<file path="src/rtl/fifo_rd_stream_pkg.sv">
// Shared types and width helpers for the fifo_rd_stream read-side drain engine.
package fifo_rd_stream_pkg;

  typedef enum logic [1:0] {
    ST_IDLE  = 2'd0,
    ST_RUN   = 2'd1,
    ST_DRAIN = 2'd2
  } state_e;

  localparam int STATS_W = 32;

  // Counter width able to hold the values 0..depth inclusive.
  function automatic int cnt_width(input int depth);
    return $clog2(depth + 1);
  endfunction

  function automatic int ptr_width(input int depth);
    return (depth > 1) ? $clog2(depth) : 1;
  endfunction

endpackage

</file>
<file path="src/rtl/fifo_rd_stream_if.sv">
// FIFO read port plus valid/ready output stream of the drain engine.
interface fifo_rd_stream_if #(
  parameter int DATA_WIDTH = 32
);
  logic                  fifo_rden;
  logic                  fifo_rempty;
  logic [DATA_WIDTH-1:0] fifo_rdata;
  logic                  m_valid;
  logic                  m_ready;
  logic [DATA_WIDTH-1:0] m_data;

  modport master (
    output fifo_rden,
    input  fifo_rempty,
    input  fifo_rdata,
    output m_valid,
    input  m_ready,
    output m_data
  );

  modport slave (
    input  fifo_rden,
    output fifo_rempty,
    output fifo_rdata,
    input  m_valid,
    output m_ready,
    input  m_data
  );
endinterface

</file>
<file path="src/rtl/fifo_rd_stream_buf.sv">
// In-order output buffer (BUF_DEPTH x DATA_WIDTH) with registered head word.
// Pointers compare-and-clear so BUF_DEPTH need not be a power of two.
module stream_buf_fifo
  import fifo_rd_stream_pkg::*;
#(
  parameter int DATA_WIDTH = 32,
  parameter int BUF_DEPTH  = 4,
  parameter int CNT_WIDTH  = cnt_width(BUF_DEPTH)
) (
  input  logic                  clk,
  input  logic                  reset,
  input  logic                  push,
  input  logic [DATA_WIDTH-1:0] push_data,
  input  logic                  pop,
  output logic [CNT_WIDTH-1:0]  occ,
  output logic [DATA_WIDTH-1:0] head,
  output logic                  full,
  output logic                  not_empty
);

  localparam int PTR_W = ptr_width(BUF_DEPTH);

  logic [DATA_WIDTH-1:0] mem_q [BUF_DEPTH];
  logic [DATA_WIDTH-1:0] mem_d [BUF_DEPTH];
  logic [PTR_W-1:0]      wr_ptr_q, wr_ptr_d;
  logic [PTR_W-1:0]      rd_ptr_q, rd_ptr_d;
  logic [CNT_WIDTH-1:0]  occ_q, occ_d;
  logic                  pop_ok_s;
  logic                  push_ok_s;

  assign occ       = occ_q;
  assign head      = mem_q[rd_ptr_q];
  assign full      = (occ_q == CNT_WIDTH'(BUF_DEPTH));
  assign not_empty = (occ_q != '0);

  // Qualify requests; a write into a full buffer is only legal alongside a pop.
  always_comb begin
    pop_ok_s  = pop & not_empty;
    push_ok_s = push & (~full | pop_ok_s);
  end

  // Next-state for storage, pointers and occupancy.
  always_comb begin
    mem_d    = mem_q;
    wr_ptr_d = wr_ptr_q;
    rd_ptr_d = rd_ptr_q;
    occ_d    = occ_q;
    if (push_ok_s) begin
      mem_d[wr_ptr_q] = push_data;
      if (wr_ptr_q == PTR_W'(BUF_DEPTH - 1)) begin
        wr_ptr_d = '0;
      end else begin
        wr_ptr_d = wr_ptr_q + PTR_W'(1);
      end
    end else begin
      wr_ptr_d = wr_ptr_q;
    end
    if (pop_ok_s) begin
      if (rd_ptr_q == PTR_W'(BUF_DEPTH - 1)) begin
        rd_ptr_d = '0;
      end else begin
        rd_ptr_d = rd_ptr_q + PTR_W'(1);
      end
    end else begin
      rd_ptr_d = rd_ptr_q;
    end
    case ({push_ok_s, pop_ok_s})
      2'b10:   occ_d = occ_q + CNT_WIDTH'(1);
      2'b01:   occ_d = occ_q - CNT_WIDTH'(1);
      default: occ_d = occ_q;
    endcase
  end

  // Storage is cleared on reset so the head word reads zero afterwards.
  always_ff @(posedge clk) begin
    if (reset) begin
      for (int i = 0; i < BUF_DEPTH; i++) begin
        mem_q[i] <= '0;
      end
      wr_ptr_q <= '0;
      rd_ptr_q <= '0;
      occ_q    <= '0;
    end else begin
      mem_q    <= mem_d;
      wr_ptr_q <= wr_ptr_d;
      rd_ptr_q <= rd_ptr_d;
      occ_q    <= occ_d;
    end
  end

endmodule

</file>
<file path="src/rtl/fifo_rd_stream_chk.sv">
// Parameter and protocol checks for fifo_rd_stream.
module fifo_rd_stream_chk #(
  parameter int RD_LATENCY = 1,
  parameter int BUF_DEPTH  = 4
) (
  input logic clk,
  input logic reset,
  input logic rden,
  input logic rempty,
  input logic push,
  input logic pop,
  input logic full
);

  if ((RD_LATENCY < 1) || (RD_LATENCY > 4)) begin : g_bad_latency
    $error("fifo_rd_stream: RD_LATENCY must be within 1..4");
  end

  if (BUF_DEPTH < (RD_LATENCY + 1)) begin : g_bad_depth
    $error("fifo_rd_stream: BUF_DEPTH must be at least RD_LATENCY+1");
  end

  // Read strobes against an empty FIFO and buffer overflow are design errors.
  always @(posedge clk) begin
    if (!reset) begin
      assert (!(rden && rempty)) else $error("fifo_rd_stream: read strobe while FIFO empty");
      assert (!(push && full && !pop)) else $error("fifo_rd_stream: output buffer overflow");
    end
  end

endmodule

</file>
<file path="src/rtl/fifo_rd_stream.sv">
// Read-domain drain engine: credit-checked FIFO reads, latency pipe, output stream.
// Optional FIFO_RD_STREAM_STATS_EN adds beat_count / stall_count outputs.
module fifo_rd_stream
  import fifo_rd_stream_pkg::*;
#(
  parameter int DATA_WIDTH = 32,
  parameter int RD_LATENCY = 1,
  parameter int BUF_DEPTH  = 4,
  parameter int CNT_WIDTH  = cnt_width(BUF_DEPTH)
) (
  input  logic                    clk,
  input  logic                    reset,
  input  logic                    enable,
  fifo_rd_stream_if.master        bus,
  output logic                    idle
`ifdef FIFO_RD_STREAM_STATS_EN
  ,
  output logic [STATS_W-1:0]      beat_count,
  output logic [STATS_W-1:0]      stall_count
`endif
);

  localparam logic [1:0] S_IDLE  = ST_IDLE;
  localparam logic [1:0] S_RUN   = ST_RUN;
  localparam logic [1:0] S_DRAIN = ST_DRAIN;
  localparam int         SUM_W   = CNT_WIDTH + 2;

  logic [1:0]            state_q, state_d;
  logic [RD_LATENCY-1:0] pipe_q, pipe_d;
  logic [CNT_WIDTH-1:0]  occ_s;
  logic [CNT_WIDTH-1:0]  inflight_s;
  logic [SUM_W-1:0]      commit_s;
  logic                  rden_s;
  logic                  push_s;
  logic                  pop_s;
  logic                  full_s;
  logic                  not_empty_s;
  logic                  drained_s;

  assign push_s        = pipe_q[RD_LATENCY-1];
  assign pop_s         = not_empty_s & bus.m_ready;
  assign bus.m_valid   = not_empty_s;
  assign bus.fifo_rden = rden_s;
  assign idle          = (state_q == S_IDLE);

  // Reads still travelling through the SRAM latency.
  always_comb begin
    inflight_s = '0;
    for (int i = 0; i < RD_LATENCY; i++) begin
      inflight_s = inflight_s + CNT_WIDTH'(pipe_q[i]);
    end
  end

  // Issue only if the word is guaranteed a buffer slot when it lands.
  always_comb begin
    commit_s = SUM_W'(occ_s) + SUM_W'(inflight_s) - SUM_W'(pop_s);
    if ((state_q == S_RUN) && !bus.fifo_rempty && (commit_s < SUM_W'(BUF_DEPTH))) begin
      rden_s = 1'b1;
    end else begin
      rden_s = 1'b0;
    end
  end

  // Latency pipe: a 1 enters per read and marks rdata valid at the tail.
  always_comb begin
    pipe_d    = '0;
    pipe_d[0] = rden_s;
    for (int i = 1; i < RD_LATENCY; i++) begin
      pipe_d[i] = pipe_q[i-1];
    end
  end

  // Drain completes once nothing is in flight and the last beat leaves.
  always_comb begin
    if ((inflight_s == '0) &&
        ((occ_s == '0) || ((occ_s == CNT_WIDTH'(1)) && pop_s))) begin
      drained_s = 1'b1;
    end else begin
      drained_s = 1'b0;
    end
  end

  // Control FSM next state.
  always_comb begin
    state_d = state_q;
    case (state_q)
      S_IDLE: begin
        if (enable) state_d = S_RUN;
        else        state_d = S_IDLE;
      end
      S_RUN: begin
        if (!enable) state_d = S_DRAIN;
        else         state_d = S_RUN;
      end
      S_DRAIN: begin
        if (enable)         state_d = S_RUN;
        else if (drained_s) state_d = S_IDLE;
        else                state_d = S_DRAIN;
      end
      default: state_d = S_IDLE;
    endcase
  end

  // Control registers.
  always_ff @(posedge clk) begin
    if (reset) begin
      state_q <= S_IDLE;
      pipe_q  <= '0;
    end else begin
      state_q <= state_d;
      pipe_q  <= pipe_d;
    end
  end

  stream_buf_fifo #(
    .DATA_WIDTH (DATA_WIDTH),
    .BUF_DEPTH  (BUF_DEPTH),
    .CNT_WIDTH  (CNT_WIDTH)
  ) u_buf (
    .clk       (clk),
    .reset     (reset),
    .push      (push_s),
    .push_data (bus.fifo_rdata),
    .pop       (pop_s),
    .occ       (occ_s),
    .head      (bus.m_data),
    .full      (full_s),
    .not_empty (not_empty_s)
  );

  fifo_rd_stream_chk #(
    .RD_LATENCY (RD_LATENCY),
    .BUF_DEPTH  (BUF_DEPTH)
  ) u_chk (
    .clk    (clk),
    .reset  (reset),
    .rden   (rden_s),
    .rempty (bus.fifo_rempty),
    .push   (push_s),
    .pop    (pop_s),
    .full   (full_s)
  );

`ifdef FIFO_RD_STREAM_STATS_EN
  logic [STATS_W-1:0] beat_count_q, beat_count_d;
  logic [STATS_W-1:0] stall_count_q, stall_count_d;

  assign beat_count  = beat_count_q;
  assign stall_count = stall_count_q;

  // Beat counter wraps; stall counter saturates.
  always_comb begin
    if (pop_s) beat_count_d = beat_count_q + 32'd1;
    else       beat_count_d = beat_count_q;
    if (not_empty_s && !bus.m_ready && (stall_count_q != 32'hFFFF_FFFF)) begin
      stall_count_d = stall_count_q + 32'd1;
    end else begin
      stall_count_d = stall_count_q;
    end
  end

  // Statistics registers.
  always_ff @(posedge clk) begin
    if (reset) begin
      beat_count_q  <= '0;
      stall_count_q <= '0;
    end else begin
      beat_count_q  <= beat_count_d;
      stall_count_q <= stall_count_d;
    end
  end
`endif

endmodule
</file>
<file path="src/flat_wrapper.sv">
// flat-port wrapper written by rule: the top's interface ports become plain ports
module fifo_rd_stream_flat import fifo_rd_stream_pkg::*;
#(
  parameter int DATA_WIDTH = 32,
  parameter int RD_LATENCY = 1,
  parameter int BUF_DEPTH  = 4,
  parameter int CNT_WIDTH  = cnt_width(BUF_DEPTH)
)
  (clk, reset, enable, idle, bus_fifo_rden, bus_fifo_rempty, bus_fifo_rdata, bus_m_valid, bus_m_ready, bus_m_data);
  fifo_rd_stream_if #(.DATA_WIDTH(DATA_WIDTH)) bus_i ();
  input  logic clk;
  input  logic reset;
  input  logic enable;
  output logic idle;
  output wire logic [$bits(bus_i.fifo_rden)-1:0] bus_fifo_rden;
  input wire logic [$bits(bus_i.fifo_rempty)-1:0] bus_fifo_rempty;
  input wire logic [$bits(bus_i.fifo_rdata)-1:0] bus_fifo_rdata;
  output wire logic [$bits(bus_i.m_valid)-1:0] bus_m_valid;
  input wire logic [$bits(bus_i.m_ready)-1:0] bus_m_ready;
  output wire logic [$bits(bus_i.m_data)-1:0] bus_m_data;
  assign bus_fifo_rden = bus_i.fifo_rden;
  assign bus_i.fifo_rempty = bus_fifo_rempty;
  assign bus_i.fifo_rdata = bus_fifo_rdata;
  assign bus_m_valid = bus_i.m_valid;
  assign bus_i.m_ready = bus_m_ready;
  assign bus_m_data = bus_i.m_data;
  fifo_rd_stream #(.DATA_WIDTH(DATA_WIDTH), .RD_LATENCY(RD_LATENCY), .BUF_DEPTH(BUF_DEPTH), .CNT_WIDTH(CNT_WIDTH)) u_core (.clk(clk), .reset(reset), .enable(enable), .bus(bus_i), .idle(idle));
endmodule
</file>
<file path="config.mk">
export PLATFORM = ihp-sg13g2
export DESIGN_NAME = fifo_rd_stream_flat
export DESIGN_NICKNAME = d
export VERILOG_FILES = /design/src/rtl/fifo_rd_stream_pkg.sv /design/src/rtl/fifo_rd_stream_if.sv /design/src/rtl/fifo_rd_stream_buf.sv /design/src/rtl/fifo_rd_stream_chk.sv /design/src/rtl/fifo_rd_stream.sv /design/src/flat_wrapper.sv
export SDC_FILE = /design/constraint.sdc
export NUM_CORES = 1
export LEC_CHECK = 0
export BUFFER_PORTS_ARGS = -buffer_cell sg13g2_buf_2
export CAP_MARGIN = 20
export CORE_ASPECT_RATIO = 2
export CORE_UTILIZATION = 45
export CTS_CLUSTER_SIZE = 7
export DETAILED_ROUTE_END_ITERATION = 10
export GPL_TIMING_DRIVEN = 0
export HOLD_SLACK_MARGIN = 0.12
export MAX_ROUTING_LAYER = Metal4
export PLACE_DENSITY_LB_ADDON = 0.12
export SYNTH_ARGS = -nofsm -noshare
export SYNTH_HDL_FRONTEND = slang
export SYNTH_SLANG_ARGS = --single-unit
export TNS_END_PERCENT = 10
</file>
<file path="constraint.sdc">
create_clock -name clk -period 1.2 [get_ports clk]
set_input_delay 0.06 -clock clk [delete_from_list [all_inputs] [get_ports clk]]
set_output_delay 0.06 -clock clk [all_outputs]
set_load 0.01 [all_outputs]
</file>
; ---- After elaboration in Yosys (flattened, before gate mapping)
; Cells that the tools add are included.
[word_totals]
reg_bits = 138
input_bits = 37
out_inout_bits = 35
elab_cells = 62
[classes]
n_addsub = 6
magnitude_cmp = 4
n_eq_ne = 8
mux = 16
n_bitwise = 7
n_reduce_logical = 12
[ops]
columns = op, count
row1 = $bwmux W128, 1
row2 = $mux W32, 3
row3 = $bmux W32 S2, 1
row4 = $demux W32 S2, 1
row5 = $mux W2, 5
row6 = $eq A2 B2 Y1 const B, 4
row7 = $ge A3 B3 Y1 const B, 2
row8 = $logic_not A3 Y1, 2
row9 = $not A2 Y3, 2
row10 = $pmux W2 S3, 1
row11 = $pmux W3 S2, 1
row12 = $logic_and A1 B1 Y1, 5
row13 = $lt A5 B3 Y1 const B, 1
row14 = $sub A5 B1 Y5, 1
row15 = $add A2 B1 Y2 const B, 2
row16 = $add A3 B1 Y4, 1
row17 = $eq A2 B1 Y1 const B, 2
row18 = $add A3 B1 Y3 const B, 1
row19 = $and A1 B1 Y1, 3
row20 = $eq A3 B1 Y1 const B, 1
row21 = $eq A3 B3 Y1 const B, 1
row22 = $lt A3 B1 Y1 const B, 1
row23 = $mux W1, 3
row24 = $reduce_bool A3 Y1, 1
row25 = 7 further kinds, 7

; ---- Logic depth before layout (Yosys ltp)
; Gate-level depths: netlist (run 1).
[depth]
depth_word = 9
depth_mapped = 8
ltp_nobuf = 4

; ---- Cells and area by module
; Synthesis (run 1) repeated with hierarchy kept, for this count alone.
[hier_totals]
hier_cells = 683
hier_area_um2 = 12954.8
[by_module_without_submodules]
columns = module, n_inst, cells_each, area_per_inst_um2, seq_area_each_um2
row1 = stream_buf_fifo, 1, 659, 12593.7, 6613.5
row2 = fifo_rd_stream, 1, 24, 361.1, 147.0

; ---- Worst setup path before layout (run 1)
; Ideal clock, no wire load.
[synth_timing]
path_type = flip-flop to flip-flop
startpoint = reg u_core.u_buf.occ_q[0], in the netlist u_core.u_buf.occ[0]
endpoint = reg u_core.u_buf.mem_q[100] (netlist name)
setup_ns = 0.122
t_arrival_ns = 0.875
required_ns = 1.078
path_slack_ns = 0.203
stages_incl_launch_ff = 7
path_cell_list = dfrbpq_1 -> or2_1 -> o21ai_1 -> or3_1 -> buf_8 -> buf_16 -> mux2_1
[synth_via]
elab_chain_len = 5
word_cells_on_any_way = 7
classes_between = eq/ne (1) / bitwise (5) / reduce/logical (1)
[synth_rtl]
columns = element, line
row1 = "start, declared", fifo_rd_stream_buf.sv:27  ; logic [CNT_WIDTH-1:0] occ_q, occ_d;
row2 = "start signal, assigned", fifo_rd_stream_buf.sv:82  ; occ_q <= '0;
row3 = "start signal, assigned", fifo_rd_stream_buf.sv:87  ; occ_q <= occ_d;
row4 = $reduce_bool A3 Y1, fifo_rd_stream_buf.sv:34  ; assign not_empty = (occ_q != '0);
row5 = $and A1 B1 Y1, fifo_rd_stream.sv:41  ; assign pop_s = not_empty_s & bus.m_ready;
row6 = $and A1 B1 Y1, fifo_rd_stream_buf.sv:38  ; pop_ok_s = pop & not_empty;
row7 = $or A1 B1 Y1 *, fifo_rd_stream_buf.sv:39  ; push_ok_s = push & (~full | pop_ok_s);
row8 = $and A1 B1 Y1 *, fifo_rd_stream_buf.sv:39
row9 = "end signal, assigned", fifo_rd_stream_buf.sv:84  ; mem_q <= mem_d;
row10 = "end, declared", fifo_rd_stream_buf.sv:23  ; logic [DATA_WIDTH-1:0] mem_q [BUF_DEPTH];
; Mark *: on every way between the ends. The rest lies on a longest branch, timed or not.
; A chain may end at the register's enable or synchronous reset.

; ---- Worst setup path after layout (run 1)
[layout_timing]
startpoint = reg u_core.u_buf.rd_ptr_q[0]
endpoint = out bus_m_data[14]
[layout_via]
elab_chain_len = 4
[layout_rtl]
columns = element, line
row1 = "start, declared", fifo_rd_stream_buf.sv:26  ; logic [PTR_W-1:0] rd_ptr_q, rd_ptr_d;
row2 = "start signal, assigned", fifo_rd_stream_buf.sv:86  ; rd_ptr_q <= rd_ptr_d;
row3 = $not A2 Y3 (implied by the code), fifo_rd_stream_buf.sv:32  ; assign head = mem_q[rd_ptr_q];
row4 = $bmux W32 S2, fifo_rd_stream_buf.sv:32
row5 = $mux W32 (implied by the code) (2 in series), fifo_rd_stream_buf.sv:32
row6 = "end, declared", flat_wrapper.sv:20  ; output wire logic [$bits(bus_i.m_data)-1:0] bus_m_data;
; No other way between the ends. The select of a mux whose other input is x is not followed.

==> impl_metrics.py, run 1 <==
metrics = {
    "setup_path": {
        "critPathBufInv": 4,
        "startpoint_type": "flip-flop",
        "r2r_end": "u_core.u_buf.mem_q[56]$_SDFFE_PP0P_",
        "critPathCapture": "bus_m_data[14]",
        "cp_top_family": "buffers and inverters",
        "crit_path_top_delay_cell": "mux4_1",
        "crit_path_max_fanout": 8,
        "end_kind": "output port",
        "reg2reg_slack_ns": 0.04,
        "critPathKind": "reg -> out",
        "worst-r2r-cell-count": 9,
        "cpPeakStageDelay_ns": 0.25,
        "timing.critical_path.mode_cell": "buf_16",
        "cp.required_ns": 1.14,
        "worst-path-stages": 5,
        "worstPathCellList": "buf_8, buf_16, buf_16, mux4_1, buf_2",
        "crit_start": "u_core.u_buf.rd_ptr_q[0]$_SDFFE_PP0P_",
        "arrival_ns": 1.16,
        "r2r_start": "u_core.pipe_q$_SDFF_PP0_",
    },
    "timing": {
        "finalClockSkew_ns": 0.00834,
        "setup_viol": 5,
        "worst_pin_slew_ns": 0.280,
        "slew_viol_final": 0,
        "setup_tns_ns": -0.0427,
        "worst_slack_ns": -0.0203,
        "min_period_over_period_pct": 102,
        "rsz0062_at_grt": "yes",
        "fmax_ghz": 0.819,
        "hold_viol_final": 0,
        "maxSlewHeadroom_pct": 88.9,
        "drv_fanout": 1,
        "timing.hold.ws_ns": 0.154,
        "period_minus_slack_ns": 1.22,
    },
    "yosys": {
        "yosysMostFrequentCell": "nand2_1",
        "synthXorXnorAreaFrac_pct": 0.567,
        "synth_ff_type": "dfrbpq_1",
        "ys_seq_elements": 138,
        "synthesis.area_mm2": 0.0128,
        "synth-compound-area-share_pct": 8.34,
        "synth_comb_area_leader": "simple AND/OR/NAND/NOR gates",
        "syn_area_per_cell_um2": 18.9,
        "syn_inst": 677,
        "synthSimpleGateAreaFrac_pct": 18.4,
        "netlist.area_leader.share_pct": 52.9,
        "yosysTopAreaCell": "dfrbpq_1",
        "ys_seq_area_share_pct": 52.9,
        "synth_common_cells": "nand2_1 (194), dfrbpq_1 (138), a21oi_1 (101)",
        "synthMuxAreaShare_pct": 14.1,
        "synth_cell_types": 30,
        "synth_area_leaders": "dfrbpq_1 (53%), nand2_1 (11%), mux4_1 (9.5%)",
        "yosysWarnings": 1,
    },
    "clock_tree": {
        "clock_path_buffers": 3,
        "cts_tree": "built",
        "clock-sinks": 138,
        "cts_made_buffers": 49,
        "insertion_delay_ns": 0.37,
        "htreeDepth": 5,
        "clk_pin_slew_ns": 0.03,
        "clockRootBuffer": "buf_8",
    },
    "global_route": {
        "grt_pass1_wl_um": 45600,
        "antenna_found_initial": 0,
        "first_global_vias": 6203,
        "grt_remaining_overflow": 0,
        "grt.total_usage_pct": 13.7,
        "grt_max_degree": 17,
    },
    "placed_design": {
        "place_area_mm2": 0.0148,
        "globalplace.congestion": 0.603,
        "place_inst": 933,
        "place_ws_ns": -0.376,
        "portBuffers": 69,
        "dpl.hpwl_um": 23100,
    },
    "power_and_ir_drop": {
        "report.power.total_mw": 12.5,
        "p_leak_nw": 752,
        "powerDensity_mw_per_mm2": 697,
        "peakVddDrop_uv": 24400,
    },
    "drt": {
        "wl_metal3_um": 11300,
        "drtIter0Drc": 313,
        "route.layer.metal2.wl_um": 18200,
        "via_per_inst": 5.83,
        "ant_nets": 0,
        "detail_route.wirelength_um": 30600,
        "wl_per_cell_um": 29.1,
        "wl_metal4_um": 1110,
        "first_pass_iters": 4,
        "drc": 0,
        "dr_total_vias": 6130,
    },
    "floorplanning": {
        "placementRows": 62,
        "io-pin-count": 72,
        "design.die.area_mm2": 0.0422,
        "taps": 0,
        "initial_utilization_pct": 46.0,
        "coreArea_mm2": 0.0278,
        "die_h_um": 273,
        "fp.dieW_um": 154,
    },
    "cells_and_area": {
        "synthToLayoutAreaGrowth_pct": 40.3,
        "fin_cells": 1052,
        "final_area_mm2": 0.0179,
        "nFillCells": 1364,
        "fin_nets": 1081,
        "final_util_pct": 64.6,
        "diodes": 0,
        "drive_above_1_share_pct": 19.4,
    },
    "hold_path": {
        "hp-class": "in -> reg",
    },
    "status": {
        "status": "finished with violations",
        "violations": "max-fanout violations, negative setup slack",
    },
    "flow_run": {
        "drv_cap": 0,
    },
}
power breakdown:
part	switching [mW]	total, mW	internal (mW)
Clock	1.74	5.71	3.97
Combinational	0.259	0.520	0.261
Sequential	0.0120	6.28	6.27
layout make-up:
type | instances | area (um^2) | area share [%]
sequential | 138 | 6770 | 37.7
multi-input combinational | 478 | 5300 | 29.5
timing repair buffer | 180 | 2390 | 13.3
clock buffer | 49 | 1500 | 8.38
tie | 138 | 1000 | 5.58
buffer | 57 | 916 | 5.10
clock inverter | 10 | 54.4 | 0.303
inverter | 2 | 10.9 | 0.0606
layout by cell type (no fill, tap or decap), drive strengths merged, types with 4 or more instances in the layout:
master,n
nor2b,71
nor2,9
nand2,194
tiehi,138
a21o,4
mux2,32
mux4,32
a21oi,104
buf,248
dlygate4sd3,38
nand3,4
dfrbpq,138
nor4,5
inv,12
what timing repair did:
action / in CTS / in global routing
setup endpoints to repair: 137 / 129
setup buffers: 7 / 16
pin swaps: 2 / 4
hold endpoints to repair: 133 / 0
resized for setup: 92 / 31
hold buffers: 38 / 0
per-layer routing:
metal	share of wire, %	global-route usage (%)
Metal4	3.6	0.271
Metal3	37	12.9
Metal2	60	28.3
Metal5	0	-
logic make-up after synthesis:
| logic type | after synthesis |
|---|---|
| muxes | 64 |
| AOI/OAI and AO/OA | 113 |
| buffers and inverters | 60 |
| and+or+nand+nor | 296 |
| DFF | 138 |
| xor gates and xnor gates | 5 |
| other | 1 |
registers in the layout, indices dropped and copies added (netlist names):
name,count
u_core.u_buf.occ,3
u_core.pipe_q,1
u_core.u_buf.mem_q,128
u_core.u_buf.wr_ptr_q,2
u_core.state_q,2
u_core.u_buf.rd_ptr_q,2
worst register-to-register path, delay by kind of cell, from the launching register on:
kind / cells / stage delay (ns)
AND/OR/NAND/NOR: 2 / 0.18
flip-flops: 1 / 0.21
AO/OA/AOI/OAI: 2 / 0.16
buffers and inverters: 5 / 0.48
worst min path at each step:
stage                 from                      endpoint  slack (ns)  cells past startpoint
4_1_cts        bus_m_ready      u_core.pipe_q$_SDFF_PP0_        0.12                      5
5_1_grt        bus_m_ready      u_core.pipe_q$_SDFF_PP0_        0.17                      5
6_report       bus_m_ready      u_core.pipe_q$_SDFF_PP0_        0.15                      5
3_5_place_dp        enable  u_core.state_q[1]$_SDFF_PP0_        0.21                      2
2_1_floorplan       enable  u_core.state_q[1]$_SDFF_PP0_        0.12                      1
3_3_place_gp        enable  u_core.state_q[1]$_SDFF_PP0_        0.19                      2
(Power assumes the default switching activity.)
==> run 2, diff against run 1 <==
--- a/config.mk
+++ b/config.mk
@@ -5,6 +5,7 @@
 export SDC_FILE = /design/constraint.sdc
 export NUM_CORES = 1
 export LEC_CHECK = 0
+export ABC_AREA = 1
 export BUFFER_PORTS_ARGS = -buffer_cell sg13g2_buf_2
 export CAP_MARGIN = 20
 export CORE_ASPECT_RATIO = 2
@@ -15,7 +16,8 @@
 export HOLD_SLACK_MARGIN = 0.12
 export MAX_ROUTING_LAYER = Metal4
 export PLACE_DENSITY_LB_ADDON = 0.12
+export SLEW_MARGIN = 20
 export SYNTH_ARGS = -nofsm -noshare
 export SYNTH_HDL_FRONTEND = slang
 export SYNTH_SLANG_ARGS = --single-unit
-export TNS_END_PERCENT = 10
+export TNS_END_PERCENT = 100
==> run 2 against run 1 <==
Net effect: clock skew shrank 0.0019 ns; critical endpoint unchanged; core utilization grew 2.7 points; combinational power grew to 3.3 times the previous value; the run still ends with max-fanout violations, negative setup slack unresolved; non-clock buffer count grew 35; total power grew 10%; via count grew 9.9%; cell count grew 16%; cell area grew 14%; setup slack lost 0.060 ns; critical path depth grew 2.
==> impl_metrics.py, run 2 <==
metrics = {
    "cells_and_area": {
        "synthToLayoutAreaGrowth_pct": 46.8,
        "diodes": 0,
        "drive_above_1_share_pct": 39.3,
        "final_cell_mix": "tiehi (138), dfrbpq_1 (133), nor2_2 (103), a21oi_1 (96), buf_2 (83)",
        "largest-register": "u_core.u_buf.mem_q",
        "layout_commonest_cell": "tiehi",
        "largest_reg_flops": 128,
        "fin_nets": 1247,
    },
    "power_and_ir_drop": {
        "switching_share_pct": 18.8,
        "power.share.sequential_pct": 46.0,
        "combPwrFrac_pct": 12.6,
        "peakVddDrop_uv": 13000,
        "powerDensity_mw_per_mm2": 673,
        "power.net_switching_mw": 2.60,
        "p_leak_nw": 824,
        "intPower_mw": 11.2,
        "report.power.total_mw": 13.8,
        "p_clk_share_pct": 41.4,
    },
    "setup_path": {
        "critPathKind": "reg -> out",
        "timing.critical_path.mode_cell": "buf_16",
        "worstPathCellList": "buf_8, buf_16, buf_16, buf_16, a21oi_2, a22oi_1, buf_2",
        "cpPeakStageDelay_ns": 0.21,
        "startpoint_type": "flip-flop",
        "crit_path_top_delay_cell": "dfrbpq_2",
        "end_kind": "output port",
        "cp.required_ns": 1.14,
        "crit_path_max_fanout": 8,
        "arrival_ns": 1.22,
    },
    "floorplanning": {
        "coreArea_mm2": 0.0305,
        "initial_utilization_pct": 45.8,
        "placementRows": 65,
        "io-pin-count": 72,
        "fp.dieW_um": 160,
        "taps": 0,
        "design.die.area_mm2": 0.0454,
        "die_h_um": 284,
    },
    "placed_design": {
        "globalplace.congestion": 0.583,
        "dpl.hpwl_um": 25000,
        "portBuffers": 70,
    },
    "yosys": {
        "yosysTopAreaCell": "dfrbpq_1",
        "yosysMostFrequentCell": "dfrbpq_1",
        "synth_area_leaders": "dfrbpq_1 (48%), a21oi_1 (8.5%), nor3_2 (7.1%)",
        "yosysWarnings": 1,
        "syn_inst": 815,
        "synth_ff_type": "dfrbpq_1",
        "syn_area_per_cell_um2": 17.2,
        "synthesis.area_mm2": 0.0140,
        "synth_cell_types": 29,
        "ys_seq_elements": 138,
        "ys_seq_area_share_pct": 48.3,
        "netlist.area_leader.share_pct": 48.3,
        "synth_common_cells": "dfrbpq_1 (138), a21oi_1 (131), nor2_2 (81)",
    },
    "timing": {
        "setup_viol": 26,
        "min_period_over_period_pct": 107,
        "slew_viol_final": 0,
        "finalClockSkew_ns": 0.00640,
        "drv_fanout": 1,
        "worst_slack_ns": -0.0805,
        "period_minus_slack_ns": 1.28,
        "maxSlewHeadroom_pct": 87.0,
        "fmax_ghz": 0.781,
        "worst_pin_slew_ns": 0.325,
        "hold_viol_final": 0,
        "rsz0062_at_grt": "yes",
        "setup_tns_ns": -0.721,
    },
    "drt": {
        "drc": 0,
        "dr_total_vias": 6736,
        "drtIter0Drc": 407,
        "detail_route.wirelength_um": 34400,
        "via_per_inst": 5.53,
        "wl_per_cell_um": 28.2,
        "ant_nets": 0,
        "first_pass_iters": 4,
    },
    "global_route": {
        "grt_pass1_wl_um": 50300,
        "grt.total_usage_pct": 14.1,
        "first_global_vias": 6846,
        "antenna_found_initial": 0,
        "grt_max_degree": 17,
        "grt_remaining_overflow": 0,
    },
    "clock_tree": {
        "cts_tree": "built",
        "insertion_delay_ns": 0.37,
        "clockRootBuffer": "buf_8",
        "cts_made_buffers": 49,
        "clk_pin_slew_ns": 0.03,
        "htreeDepth": 5,
        "clock-sinks": 138,
        "clock_path_buffers": 3,
    },
    "flow_run": {
        "drv_cap": 0,
    },
    "status": {
        "status": "finished with violations",
        "violations": "max-fanout violations, negative setup slack",
    },
    "hold_path": {
        "hp-class": "in -> reg",
    },
}
[run 2: power by group through the flow]
stage | Sequential, mW | Clock [mW] | Combinational, mW
2_1_floorplan | 6.40 | 0 | 0.485
3_3_place_gp | 6.40 | 0 | 0.856
3_5_place_dp | 6.40 | 0 | 0.939
4_1_cts | 6.36 | 5.74 | 1.60
5_1_grt | 6.37 | 5.98 | 1.86
6_report | 6.36 | 5.72 | 1.74
[run 2: cell type report]
type,instances,area [um^2]
Inverter,75,497
Tie cell,138,1000
Clock buffer,49,1500
Clock inverter,10,54.4
Multi-Input combinational cell,536,5660
Buffer,64,1810
Sequential cell,138,6770
Timing Repair Buffer,208,3250
Fill cell,1441,10000
[run 2: routing by layer]
| layer | GRT usage (%) | wire length (um) | vias to the layer above |
|---|---|---|---|
| Metal5 | - | 0 | - |
| Metal1 | - | - | 3488 |
| Metal4 | 0.568 | 1940 | 0 |
| Metal2 | 28.6 | 19800 | 3084 |
| Metal3 | 13.4 | 12600 | 164 |
[run 2: metrics by stage]
stage	utilization, %	instances	worst slack, ns	area [um^2]	hold WS [ns]
finish	67.3	1218	-0.0805	20500	0.176
global route	67.3	1218	-0.206	20500	0.191
CTS	64.7	1199	-0.0826	19800	0.145
detailed placement	52.6	1083	-0.611	16100	0.196
global placement	51.1	1022	0.0592	15600	0.191
floorplan	-	952	0.238	15000	0.121
[run 2: final timing paths]
| path | startpoint | endpoint | slack (ns) | depth (start not counted) |
|---|---|---|---|---|
| setup / recovery | u_core.u_buf.rd_ptr_q[0]$_SDFFE_PP0P_ | bus_m_data[14] | -0.08 | 7 |
| hold / removal | reset | u_core.u_buf.occ[1]$_SDFFE_PP0P_ | 0.18 | 5 |
| setup reg to reg | u_core.u_buf.occ[1]$_SDFFE_PP0P_ | u_core.u_buf.mem_q[123]$_SDFFE_PP0P_ | 0.02 | 10 |
| hold reg to reg | u_core.u_buf.mem_q[115]$_SDFFE_PP0P_ | u_core.u_buf.mem_q[115]$_SDFFE_PP0P_ | 0.29 | 2 |
[run 2: critical path, delay by kind of cell, from the launching register on]
family	cells	cell delay, ns
flip-flops	1	0.21
buffers and inverters	5	0.44
AO/OA/AOI/OAI	2	0.20
[run 2: repair_timing]
item / 4_1_cts / 5_1_grt
hold buffers: 36 / 0
resized for setup: 216 / 81
endpoints found under the hold margin: 132 / 0
pin swaps: 27 / 29
setup buffers: 22 / 21
setup endpoints to repair: 147 / 139
[run 2: logic make-up (layout without fill, tap and decap cells)]
group | after synthesis | in the layout | share of synthesized area, %
DFF | 138 | 138 | 48.3
buffers and inverters | 140 | 406 | 13.7
and+or+nand+nor | 305 | 305 | 22.4
xor gates and xnor gates | 1 | 1 | 0.104
AOI/OAI and AO/OA | 230 | 230 | 15.4
other | 1 | 138 | 0.0519
